File: src/rtl/microondas_pkg.sv
// Shared types and BCD limits for the microwave oven digit path.
package microondas_pkg;

  typedef logic [3:0] digit_t;

  typedef enum logic [1:0] {
    StIdle,
    StEntry,
    StNorm,
    StLoad
  } state_t;

  localparam digit_t MAX_DEZ = 4'd5;
  localparam digit_t MAX_MIN = 4'd9;
  localparam digit_t DIG_MAX = 4'd9;

endpackage

File: src/rtl/norm_mss.sv
// Combinational m:ss normalisation: folds tens-of-seconds above 5 into minutes,
// saturating at 9:59.
module norm_mss
  import microondas_pkg::*;
(
  input  logic [3:0] minutos_i,
  input  logic [3:0] dezenas_i,
  input  logic [3:0] unidades_i,
  output logic [3:0] minutos_o,
  output logic [3:0] dezenas_o,
  output logic [3:0] unidades_o
);

  always_comb begin
    minutos_o  = minutos_i;
    dezenas_o  = dezenas_i;
    unidades_o = unidades_i;
    if (dezenas_i > MAX_DEZ) begin
      if (minutos_i < MAX_MIN) begin
        minutos_o = minutos_i + 4'd1;
        dezenas_o = dezenas_i - 4'd6;
      end else begin
        minutos_o  = MAX_MIN;
        dezenas_o  = MAX_DEZ;
        unidades_o = DIG_MAX;
      end
    end
  end

endmodule

File: src/rtl/receptor_digitos.sv
// Keypad digit receiver: builds a right-shifted m:ss entry, previews it, and hands the
// normalised value to the timer over a req/ack load handshake.
module receptor_digitos
  import microondas_pkg::*;
#(
  parameter int unsigned TIMEOUT = 1000,
  parameter int unsigned TW      = 10
) (
  input  logic       clk100Hz,
  input  logic       clrn,
  input  logic [3:0] D,
  input  logic       loadn,
  input  logic       enablen,
  input  logic       start_req,
  input  logic       cancel,
  input  logic       load_ack,
  output logic [3:0] prev_unidades,
  output logic [3:0] prev_dezenas,
  output logic [3:0] prev_minutos,
  output logic [3:0] tmp_unidades,
  output logic [3:0] tmp_dezenas,
  output logic [3:0] tmp_minutos,
  output logic       load_req,
  output logic [1:0] n_digitos,
  output logic       erro
);

  state_t        state_q, state_d;
  digit_t        min_q, min_d, dez_q, dez_d, uni_q, uni_d;
  logic [1:0]    n_q, n_d;
  logic [TW-1:0] cnt_q, cnt_d;
  logic          erro_q, erro_d;
  logic          loadn_s1_q, loadn_s2_q, loadn_prev_q;
  logic          key_ev;

  assign key_ev = loadn_prev_q & ~loadn_s2_q;

  always_ff @(posedge clk100Hz or negedge clrn) begin
    if (!clrn) begin
      state_q      <= StIdle;
      min_q        <= '0;
      dez_q        <= '0;
      uni_q        <= '0;
      n_q          <= '0;
      cnt_q        <= '0;
      erro_q       <= 1'b0;
      loadn_s1_q   <= 1'b1;
      loadn_s2_q   <= 1'b1;
      loadn_prev_q <= 1'b1;
    end else begin
      state_q      <= state_d;
      min_q        <= min_d;
      dez_q        <= dez_d;
      uni_q        <= uni_d;
      n_q          <= n_d;
      cnt_q        <= cnt_d;
      erro_q       <= erro_d;
      loadn_s1_q   <= loadn;
      loadn_s2_q   <= loadn_s1_q;
      loadn_prev_q <= loadn_s2_q;
    end
  end

  always_comb begin
    state_d = state_q;
    min_d   = min_q;
    dez_d   = dez_q;
    uni_d   = uni_q;
    n_d     = n_q;
    cnt_d   = cnt_q;
    erro_d  = 1'b0;
    case (state_q)
      StIdle, StEntry: begin
        // Timeout is the lowest-priority action; cancel/start/key override it below.
        if (state_q == StEntry) begin
          if (cnt_q == TW'(TIMEOUT - 1)) begin
            state_d = StIdle;
            {min_d, dez_d, uni_d} = '0;
            n_d   = '0;
            cnt_d = '0;
          end else begin
            cnt_d = cnt_q + TW'(1);
          end
        end
        if (cancel) begin
          state_d = StIdle;
          {min_d, dez_d, uni_d} = '0;
          n_d   = '0;
          cnt_d = '0;
        end else if (start_req && state_q == StEntry && n_q != 2'd0) begin
          state_d = StNorm;
          cnt_d   = '0;
        end else if (key_ev && !enablen) begin
          if (D > DIG_MAX) begin
            erro_d = 1'b1;
          end else begin
            state_d = StEntry;
            min_d   = dez_q;
            dez_d   = uni_q;
            uni_d   = D;
            n_d     = (n_q == 2'd3) ? n_q : n_q + 2'd1;
            cnt_d   = '0;
          end
        end
      end
      StNorm: state_d = StLoad;
      StLoad: begin
        if (load_ack) begin
          state_d = StIdle;
          {min_d, dez_d, uni_d} = '0;
          n_d = '0;
        end
      end
      default: state_d = StIdle;
    endcase
  end

  // Buffer is frozen in NORM/LOAD, so the combinational result stays stable under load_req.
  norm_mss u_norm (
    .minutos_i  (min_q),
    .dezenas_i  (dez_q),
    .unidades_i (uni_q),
    .minutos_o  (tmp_minutos),
    .dezenas_o  (tmp_dezenas),
    .unidades_o (tmp_unidades)
  );

  always_comb begin
    if (state_q == StNorm || state_q == StLoad) begin
      prev_minutos  = tmp_minutos;
      prev_dezenas  = tmp_dezenas;
      prev_unidades = tmp_unidades;
    end else begin
      prev_minutos  = min_q;
      prev_dezenas  = dez_q;
      prev_unidades = uni_q;
    end
  end

  assign load_req  = (state_q == StLoad);
  assign n_digitos = n_q;
  assign erro      = erro_q;

endmodule

File: config.mk
export PLATFORM = ihp-sg13g2
export DESIGN_NAME = receptor_digitos
export DESIGN_NICKNAME = d
export VERILOG_FILES = /design/src/rtl/microondas_pkg.sv /design/src/rtl/norm_mss.sv /design/src/rtl/receptor_digitos.sv
export SDC_FILE = /design/constraint.sdc
export NUM_CORES = 1
export LEC_CHECK = 0
export ABC_AREA = 1
export BUFFER_PORTS_ARGS = -buffer_cell sg13g2_buf_2
export CAP_MARGIN = 10
export CORE_MARGIN = 20
export CORE_UTILIZATION = 55
export DETAILED_ROUTE_END_ITERATION = 7
export GPL_TIMING_DRIVEN = 1
export PLACE_DENSITY_LB_ADDON = 0.2
export SLEW_MARGIN = 20
export SYNTH_ARGS = -nofsm -noshare
export SYNTH_HDL_FRONTEND = slang
export SYNTH_SLANG_ARGS = --single-unit
export TNS_END_PERCENT = 100
File: constraint.sdc
create_clock -name clk100Hz -period 1.2 [get_ports clk100Hz]
set_clock_uncertainty 0.05 [all_clocks]
set_input_delay 0.24 -clock clk100Hz [delete_from_list [all_inputs] [get_ports clk100Hz]]
set_output_delay 0.24 -clock clk100Hz [all_outputs]
set_load 0.05 [all_outputs]
Word-level counts from Yosys, hierarchy flattened --
Cells that the tools add are included.
Storage, ports and cells: input port bits 11, bits in registers 30, word-level logic and storage cells 95
Cells by class: muxes and demuxes 58, equality and inequality tests 7, $lt $le $gt $ge 3, bitwise logic cells 2, reduce and logical (&&, ||, !) cells 11, add/sub/neg operators 4
Operators with widths (number):
- 4-bit 2-to-1 mux | 28
- 10-bit 2-to-1 mux | 6
- 2-bit 2-to-1 mux | 14
- 4-bit one-hot mux with 2 select lines | 3
- 10-bit by 1-bit adder with 10-bit output (second input constant) | 1
- 10-bit == test (second input constant) | 1
- 2-bit == test (second input constant) | 3
- 6-bit != test (second input constant) | 1
- 2-bit one-hot mux with 3 select lines | 1
- 1-bit 2-to-1 mux | 5
- 4-bit by 1-bit adder with 4-bit output (second input constant) | 1
- 4-bit by 3-bit > comparator with 1-bit output (second input constant) | 1
- 4-bit > comparator (second input constant) | 1
- 4-bit < comparator (second input constant) | 1
- 2-bit one-hot mux with 2 select lines | 1
- 2-bit nonzero test | 2
- 4-bit by 3-bit subtractor with 4-bit output (second input constant) | 1
- 1-bit logical AND | 3
- 3-bit AND reduction | 1
- 2-bit by 1-bit adder with 2-bit output (second input constant) | 1
- 2-bit by 1-bit == test with 1-bit output (second input constant) | 1
- 2-bit logical NOT | 1
- 2-bit != test (second input constant) | 1
- 2-bit AND reduction | 1
- 5 further kinds | 5

Logic depth before layout (Yosys ltp) --
Gate-level depths: netlist of run 1.
word-level depth 8, gate-level depth with buffers 10, gate-level depth less buffers 9

By module --
A second synthesis of run 1 with hierarchy kept.
Unflattened totals: cells, all modules 231, area total of the unflattened synthesis 3196.9 µm²
By module, submodules not included:
- receptor_digitos | times used 1, area each 2917.5 µm², sequential area each 1469.7 µm², cells each 196
- norm_mss | times used 1, area each 279.4 µm², sequential area each 0.0 µm², cells each 35

Least setup slack after synthesis of run 1 --
Ideal clock, no wire load.
kind register to output, start point register dez_q[1], end point output prev_minutos[1], cell stages (with the launch flop) 9, buffers on the path 0, arrival time 1.388 ns, data required time 0.910 ns, path slack -0.478 ns, cells stage by stage dfrbpq_1 nand2_1 nand2_1 nand2_1 inv_1 nor2_1 nor3_1 nand2_1 o21ai_1
On the way: longest elaborated chain between the ends 3
RTL lines:
- start: declaration | RTL line receptor_digitos.sv:29 | digit_t min_q, min_d, dez_q, dez_d, uni_q, uni_d;
- start signal: assignment | RTL line receptor_digitos.sv:53 | dez_q <= dez_d;
- 4-bit by 3-bit > comparator with 1-bit output | RTL line norm_mss.sv:18 | if (dezenas_i > MAX_DEZ) begin
- 4-bit 2-to-1 mux | RTL line norm_mss.sv:18
- net tmp_minutos[1] | RTL line receptor_digitos.sv:22 | output logic [3:0] tmp_minutos,
- 4-bit 2-to-1 mux | RTL line receptor_digitos.sv:129 | if (state_q == StNorm || state_q == StLoad) begin
- end: declaration | RTL line receptor_digitos.sv:19 | output logic [3:0] prev_minutos,
The timed path passes the listed nets, and every way through them passes these cells.

Worst setup path after layout of run 1 --
start point register min_q[2], end point output prev_dezenas[1]
On the way: longest elaborated chain between the ends 4
RTL lines:
- start: declaration | RTL line receptor_digitos.sv:29
- start signal: assignment | RTL line receptor_digitos.sv:52 | min_q <= min_d;
- 4-bit < comparator | RTL line norm_mss.sv:19 | if (minutos_i < MAX_MIN) begin
- 4-bit 2-to-1 mux | RTL line norm_mss.sv:19
- 4-bit 2-to-1 mux | RTL line norm_mss.sv:18
- 4-bit 2-to-1 mux | RTL line receptor_digitos.sv:129
- end: declaration | RTL line receptor_digitos.sv:18 | output logic [3:0] prev_dezenas,
Every way passes these cells.

==> results.txt, run 1 <==
Post-DP HPWL: 4.80 mm
Final wirelength: 7.77 mm
CP Class: reg -> out
Clock transition at path regs: 0.04 ns
Share of cells above drive strength 1: 36.2%
Share of the synthesized area in the top cell type: 47.0%
Post-DR wirelength/cell: 22.8 µm
CTS HTree Levels: 3
Finished Cell Area: 4560 µm²
Root Buffer: buf_4
Register area share after synthesis: 47.0%
Post-synthesis simple-gate area fraction: 35.5%
Clock Tree Buf Depth: 2
Status: complete, but fails checks
DRC errors left: 0
Final Non-Filler Cells: 340
Post-CTS Hold Buffers: 0
Sequential group share of total power: 57.8%
Area grow syn2layout: 45.7%
Mapped Area: 3130 µm²
CP Data Arrival Time: 1.14 ns
Setup-failing EPs final: 24
Setup crit end kind: output pin
Core area: 5380 µm²
N_diodes: 0
Final Max Slew Viols: 0
Crit path largest cell delay: 0.19 ns
Minimum hold slack: 0.0702 ns
Insertion delay to the later sink of the worst-skew pair: 0.23 ns
Max stage delay cell, worst path: dfrbpq_2
Violated checks: negative setup slack
Synth area leader: dfrbpq_1
Max-fanout violation count: 0
Type of the tightest min-delay check: in -> reg
CP most frequent cell: nand2_2
Pleak: 98.3 nW
Max transition margin: 90.9%
RSZ-0062 raised after global routing: yes
FF+latch count, synth: 30
Placed Cells: 305
Critical-path cell list: inv_2, nand3_1, nand2_2, buf_2, nand2_2, a22oi_1, nand2_1, o21ai_1, buf_4
Startpoint Class: register
CTS tree: built
Site row count: 19
First-pass GRT wire length: 11.8 mm
Psw: 0.000574 W
DRT iter0 DRCs: 105
Xor and xnor fraction of the mapped netlist area: 2.32%
Post-place instance area: 3720 µm²
Synthesized net count: 252
Tap cell count: 0
Comb pwr share: 18.8%
Crit path time final: 1.43 ns
Worst Hold Depth: 2
GPL Wtd Cong: 0.498
CTS Sinks: 30
Setup TNS: -2.94 ns
Power density cells: 553 nW/µm²
Maximum fanout along the worst path: 3
Gr usage total: 8.05%
Post-synthesis mux area share: 0%
Max Cap Viol: 0
Largest net degree at the start of global routing: 9
Metal2 WL: 4.38 mm
Pint: 0.00194 W
Fin. Hold Viols: 0
Die width: 115 µm
Setup ws final: -0.228 ns
Final Cycle Share: 119%
Top sig layer: Metal4
F_max: 700 MHz
Die footprint: 13,300 µm²
Vias in the first global route: 1,867
Most frequent cells after synthesis: 78 x nand2_1, 37 x inv_1, 30 x dfrbpq_1
Compound-cell area share of the yosys netlist: 7.48%
Critical Path RT: 0.91 ns
Initial antenna violation count: 0
Fin nets: 346
Worst reg2reg path depth: 11
Initial core utilization: 58.2%
Gr ovfl total: 0
Top-count cell post-synth: nand2_1
Cell count after synthesis: 241
Synthesized area per cell: 13.0 µm²
Synth top area cells: dfrbpq_1 47%, nand2_1 18%, nor2_1 6.7%, inv_1 6.4%, nand3_1 3.5%
Wire length on Metal4: 451 µm
DRT Pass-1 Iters: 4
Total power: 0.00252 W
VDD IR-drop max: 11,100 µV
Largest family of logic cells by synthesized area: simple AND/OR/NAND/NOR gates
Reg-to-reg slack, setup: 0.03 ns
Unique masters post-synth: 22
Synth Warn #: 1
DR vias/cell: 5.63
IO Count: 39
# port buffers: 38
Routed wl Metal3: 2.94 mm
TritonCTS Buffers: 9
Routed via count: 1,913
Clock power frac: 23.4%
Die Height: 115 µm
Pin slew with the least headroom to its limit: 0.228 ns
Detail Route Antenna Nets: 0
Fillers: 185
Synth Flop Type: dfrbpq_1
Net switching fraction of the power: 22.8%
-- cells in the final DEF (no fill, tap or decap), drive strengths merged --
master and n:
a21o 1, a21oi 11, a22oi 2, buf 99
dfrbpq 30, inv 40, nand2 80, nand2b 2
nand3 12, nand4 1, nor2 31, nor2b 2
nor3 12, nor4 1, o21ai 11, xnor2 3
xor2 2
-- routing by layer --
layer | up-vias | GRT usage, %
Metal1 | 973 | -
Metal2 | 875 | 22.2
Metal3 | 65 | 11.2
Metal4 | 0 | 0.317
Metal5 | - | 0
-- state kept, by name (all words and copies together), names as in the netlist --
name and count:
state_q 2, cnt_q 10, min_q 4, loadn_prev_q 1
erro 1, loadn_s1_q 1, n_digitos 2, loadn_s2_q 1
uni_q 4, dez_q 4
-- worst max-delay path: cells and delay by family, from the launching register on --
kind,cells,cell delay (ns)
DFF,1,0.19
and+or+nand+nor,4,0.27
AOI/OAI and AO/OA,2,0.15
buffers and inverters,3,0.29
-- path summary, 6_finish.rpt --
path | from | to
min in group asynchronous | clrn | uni_q[0]
max | min_q[2] | prev_dezenas[1]
min reg2reg | loadn_s1_q | loadn_s2_q
min | loadn | loadn_s1_q
max in group asynchronous | clrn | cnt_q[2]
max reg2reg | state_q[1] | min_q[3]
-- power groups by stage --
stage                     clock (W)  combinational [W]  sequential (W)
after CTS                  0.000597           0.000403         0.00145
after detailed placement          0           0.000340         0.00148
final                      0.000590           0.000473         0.00146
after global placement            0           0.000335         0.00148
after floorplan                   0           0.000220         0.00148
after global routing       0.000641           0.000508         0.00146
-- logic make-up (layout without fill, tap and decap cells) --
group | Yosys count | after routing
buffers and inverters | 40 | 139
xor gates and xnor gates | 5 | 5
AOI/OAI and AO/OA | 25 | 25
and+or+nand+nor | 141 | 141
DFF | 30 | 30
-- area by class of cell --
type                    count  area, µm²  area share (%)
flip-flops and latches     30       1480            32.5
inverters                  38        241            5.29
multi-input cells         171       1560            34.2
clock buffers              14        167            3.66
clock inverters             2       10.9           0.239
repair buffers             85       1100            24.1
-- stage by stage --
stage	setup WS [ns]	utilization, %
finish	-0.228	84.8
global route	-0.315	84.8
detailed placement	-0.00558	69.2
floorplan	-0.201	-
global placement	0.00506	69.2
CTS	-0.153	81.6
-- timing repair --
action | 4_1_cts | 5_1_grt
gates resized for setup | 69 | 28
pin swaps | 7 | 9
setup buffers | 15 | 8
setup endpoints to repair | 23 | 43
Power figures use the tool's default switching activity.
==> run 2: changes to the inputs <==
- SKIP_CTS_REPAIR_TIMING: unset -> 1
==> results.txt, run 2 (synthesized netlist as in run 1, its figures left out) <==
Final design utilization: 81.4%
DRT iter0 DRCs: 80
Detail Route Antenna Nets: 0
Vias in the first global route: 1,714
Initial antenna violation count: 0
Initial core utilization: 58.2%
DRC errors left: 0
Setup TNS: -2.64 ns
Critical-path cell list: inv_2, nand3_1, nand2_2, buf_2, nand2_1, a22oi_1, nand2_1, o21ai_1, buf_4
Buf/Inv on CP: 3
Site row count: 19
GPL Wtd Cong: 0.498
Post-placement setup slack: -0.00558 ns
Final wirelength: 6.96 mm
Comb pwr share: 17.5%
Largest net degree at the start of global routing: 9
VDD IR-drop max: 5110 µV
Final Max Slew Viols: 0
Type of the tightest min-delay check: in -> reg
Max transition margin: 91.1%
Core area: 5380 µm²
Clock power frac: 23.6%
Critical Path RT: 0.91 ns
TritonCTS Buffers: 9
Share of cells above drive strength 1: 32.9%
Most frequent cells in the layout: 66 x nand2_1, 33 x buf_1, 29 x inv_1
CTS tree: built
CP Class: reg -> out
Die footprint: 13,300 µm²
Startpoint Class: register
Post-DP HPWL: 4.80 mm
Gr usage total: 6.63%
Final Cycle Share: 121%
Pleak: 104 nW
Max reg flops: 10
Clock transition at path regs: 0.04 ns
N_diodes: 0
Max Cap Viol: 0
First-pass GRT wire length: 9.86 mm
Tap cell count: 0
Die width: 115 µm
Gr ovfl total: 0
Routed via count: 1,788
CP Data Arrival Time: 1.17 ns
DRT Pass-1 Iters: 4
Sequential group share of total power: 58.9%
Power density cells: 565 nW/µm²
CTS Sinks: 30
Setup ws final: -0.256 ns
Pint: 0.00192 W
Max stage delay cell, worst path: dfrbpq_1
Violated checks: negative setup slack
Psw: 0.000556 W
F_max: 687 MHz
Fin. Hold Viols: 0
# port buffers: 38
Pin slew with the least headroom to its limit: 0.223 ns
Fin nets: 337
Setup crit end kind: output pin
DR vias/cell: 5.40
Net switching fraction of the power: 22.5%
Insertion delay to the later sink of the worst-skew pair: 0.22 ns
Crit path time final: 1.46 ns
RSZ-0062 raised after global routing: yes
Area grow syn2layout: 40.0%
IO Count: 39
Crit path largest cell delay: 0.19 ns
Top reg by flops: cnt_q
Maximum fanout along the worst path: 4
Clock Tree Buf Depth: 2
Most common cell after layout, fill and taps aside: nand2_1
Post-DR wirelength/cell: 21.0 µm
Die Height: 115 µm
CP most frequent cell: nand2_1
Status: complete, but fails checks
Setup-failing EPs final: 22
Root Buffer: buf_4
Max-fanout violation count: 0
CTS HTree Levels: 3
Cell family with most CP delay: buffers and inverters
-- run 2: per-stage QoR --
step | hold slack (ns) | std cells | cell area [µm²] | power, W
final | 0.0728 | 331 | 4380 | 0.00247
after detailed placement | 0.139 | 305 | 3720 | 0.00182
after CTS | 0.0623 | 321 | 3900 | 0.00240
after global placement | 0.137 | 305 | 3720 | 0.00181
after global routing | 0.0542 | 331 | 4380 | 0.00258
after floorplan | 0.134 | 241 | 3180 | 0.00170
-- run 2: final timing paths --
path                       slack (ns)        from  cells past startpoint              end
min                              0.07       loadn                      2       loadn_s1_q
min reg2reg                      0.15  loadn_s1_q                      0       loadn_s2_q
max                             -0.26    min_q[1]                      9  prev_dezenas[1]
min in group asynchronous        0.20        clrn                      1         uni_q[0]
max reg2reg                      0.06  state_q[1]                      7         cnt_q[7]
max in group asynchronous        0.61        clrn                      2         cnt_q[2]
-- run 2: power groups by stage --
stage	Clock [W]	Sequential (W)	Combinational (W)
2_1_floorplan	0	0.00148	0.000220
3_3_place_gp	0	0.00148	0.000335
3_5_place_dp	0	0.00148	0.000340
4_1_cts	0.000597	0.00146	0.000341
5_1_grt	0.000645	0.00146	0.000473
6_report	0.000585	0.00146	0.000433
-- run 2: area by class of cell --
| class | count | area (µm²) |
|---|---|---|
| Multi-Input combinational cell | 171 | 1540 |
| Clock inverter | 2 | 10.9 |
| Timing Repair Buffer | 76 | 938 |
| Sequential cell | 30 | 1480 |
| Clock buffer | 14 | 167 |
| Fill cell | 201 | 1000 |
| Inverter | 38 | 241 |
-- run 2: metal layers --
metal   wire length, µm  track usage [%]  up-vias
Metal5                0                0        -
Metal4              376                0        0
Metal3             2710             10.6       53
Metal2             3870             16.7      782
Metal1                -                -      953
-- run 2: worst reg2reg max path, stage delays in order (launching register included) --
cell and delay (ns):
dfrbpq_2 0.19, buf_8 0.08, inv_8 0.03, nand3_1 0.11, nor4_2 0.21, nand2_1 0.14
xor2_1 0.15, nor2_2 0.06
==> run 3: changes to the inputs <==
- clock period: 1.2 -> 1.75 ns (I/O delays scaled with it)
==> results.txt, run 3 (synthesized netlist as in run 1, its figures left out) <==
Worst Hold Depth: 0
Initial core utilization: 58.2%
Maximum fanout along the worst path: 5
Fin. Hold Viols: 0
TritonCTS Buffers: 9
Most frequent cells in the layout: 77 x nand2_1, 39 x buf_2, 38 x inv_1
Post-DR wirelength/cell: 18.9 µm
DRC errors left: 0
Setup-failing EPs final: 0
DRT iter0 DRCs: 126
Critical-path cell list: nand2_1, nand2_1, nand2_1, nor2_1, nand2_2, nand3_1, a21oi_1, buf_2
Wire length on Metal4: 118 µm
Area grow syn2layout: 17.7%
Share of cells above drive strength 1: 19.8%
Levels on crit path: 8
Tap cell count: 0
Most common cell after layout, fill and taps aside: nand2_1
Clock Tree Buf Depth: 2
Metal2 WL: 3.02 mm
Die Height: 115 µm
Placed Cells: 285
DRT Pass-1 Iters: 4
Max transition margin: 87.2%
Initial antenna violation count: 0
CTS HTree Levels: 3
Routed via count: 1,622
Status: finished clean
Setup crit end kind: output pin
Clock transition at path regs: 0.04 ns
Crit path largest cell delay: 0.24 ns
N_diodes: 0
CTS tree: built
RSZ-0062 raised after global routing: no
Setup TNS: 0 ns
Insertion delay to the later sink of the worst-skew pair: 0.22 ns
Crit path time final: 1.62 ns
Final Cycle Share: 92.8%
Pin slew with the least headroom to its limit: 0.322 ns
Max-fanout violation count: 0
Min-delay src: loadn_s1_q
Gr ovfl total: 0
Die footprint: 13,300 µm²
CP most frequent cell: nand2_1
CTS Sinks: 30
CP Data Arrival Time: 1.22 ns
Cell family with most CP delay: simple AND/OR/NAND/NOR gates
Setup ws final: 0.125 ns
Worst reg2reg path depth: 10
Gr usage total: 6.16%
Top sig layer: Metal4
Max stage delay cell, worst path: dfrbpq_1
Detail Route Antenna Nets: 0
Critical Path RT: 1.35 ns
# port buffers: 38
Pleak: 123 nW
Type of the tightest min-delay check: reg -> reg
Hold endpoint: loadn_s2_q
Worst r2r src: state_q[1]
GPL Wtd Cong: 0.504
Die width: 115 µm
Power density cells: 428 nW/µm²
Post-DP HPWL: 4.47 mm
Routed wl Metal3: 2.51 mm
IO Count: 39
Final Non-Filler Cells: 298
Buf/Inv on CP: 1
First-pass GRT wire length: 9.30 mm
Vias in the first global route: 1,623
Max Cap Viol: 0
Final wirelength: 5.64 mm
DR vias/cell: 5.44
Final Max Slew Viols: 0
Site row count: 19
Fin nets: 309
F_max: 616 MHz
Root Buffer: buf_4
Core area: 5380 µm²
Startpoint Class: register
Post-placement setup slack: 0.198 ns
Reg-to-reg slack, setup: 0.44 ns
Largest net degree at the start of global routing: 9
Max reg flops: 10
CP Class: reg -> out
Worst r2r dst: min_q[0]
VDD IR-drop max: 4420 µV
Top reg by flops: cnt_q
==> run 3: changes by cell type in the layout (fill, tap and decap cells not counted), moves of 3 or more <==
cell      before  now
nor3_2         4    1
buf_1         33    9
buf_4         16    9
nand2_2       14    3
inv_1         29   38
nor2_2        13    3
dfrbpq_1      25   30
inv_2          9    1
nor2_1        18   28
buf_2         23   39
dfrbpq_2       5    0
nor3_1         8   11
nand2_1       66   77
buf_8         18    0
==> run 3: power breakdown <==
group          switching [W]  total, W  internal (W)
clock network       0.000167  0.000358      0.000191
registers          0.0000299   0.00100      0.000975
logic               0.000150  0.000213     0.0000635
total               0.000346   0.00158       0.00123
==> run 3: layout make-up <==
cell class / instances / area [µm²]
Multi-Input combinational cell: 171 / 1430
Inverter: 38 / 221
Fill cell: 277 / 1690
Timing Repair Buffer: 48 / 419
Clock buffer: 9 / 131
Sequential cell: 30 / 1470
Clock inverter: 2 / 10.9
==> run 3: worst max path at each step <==
stage                        start               to  slack (ns)
after floorplan           min_q[1]  prev_dezenas[3]        0.08
after global placement    dez_q[1]  prev_minutos[2]        0.29
after detailed placement  min_q[1]  prev_dezenas[0]        0.20
after CTS                 min_q[1]  prev_dezenas[0]       -0.06
after global routing      min_q[2]  prev_dezenas[0]       0.007
final                     dez_q[1]  prev_minutos[2]        0.13
==> run 3: metal layers <==
metal | track usage (%) | vias up
Metal1 | - | 887
Metal3 | 9.90 | 25
Metal2 | 15.4 | 710
Metal5 | 0 | -
Metal4 | 0 | 0
==> run 3: per-stage QoR <==
stage / instance area [µm²] / power [W] / utilization (%) / hold slack (ns)
global placement: 3520 / 0.00123 / 65.4 / 0.136
detailed placement: 3520 / 0.00123 / 65.4 / 0.134
global route: 3680 / 0.00164 / 68.5 / 0.142
finish: 3680 / 0.00158 / 68.5 / 0.139
CTS: 3660 / 0.00158 / 68.0 / 0.139
floorplan: 3140 / 0.00116 / - / 0.134
==> run 3: worst register-to-register path, stage by stage (launching register included) <==
cell and delay (ns):
dfrbpq_1 0.28, inv_8 0.06, nand2_2 0.08, inv_1 0.07, nand2_1 0.11, nand2_2 0.10, nand3_1 0.09, nand2_1 0.10
buf_2 0.14, nand2_1 0.06, nand2_1 0.04
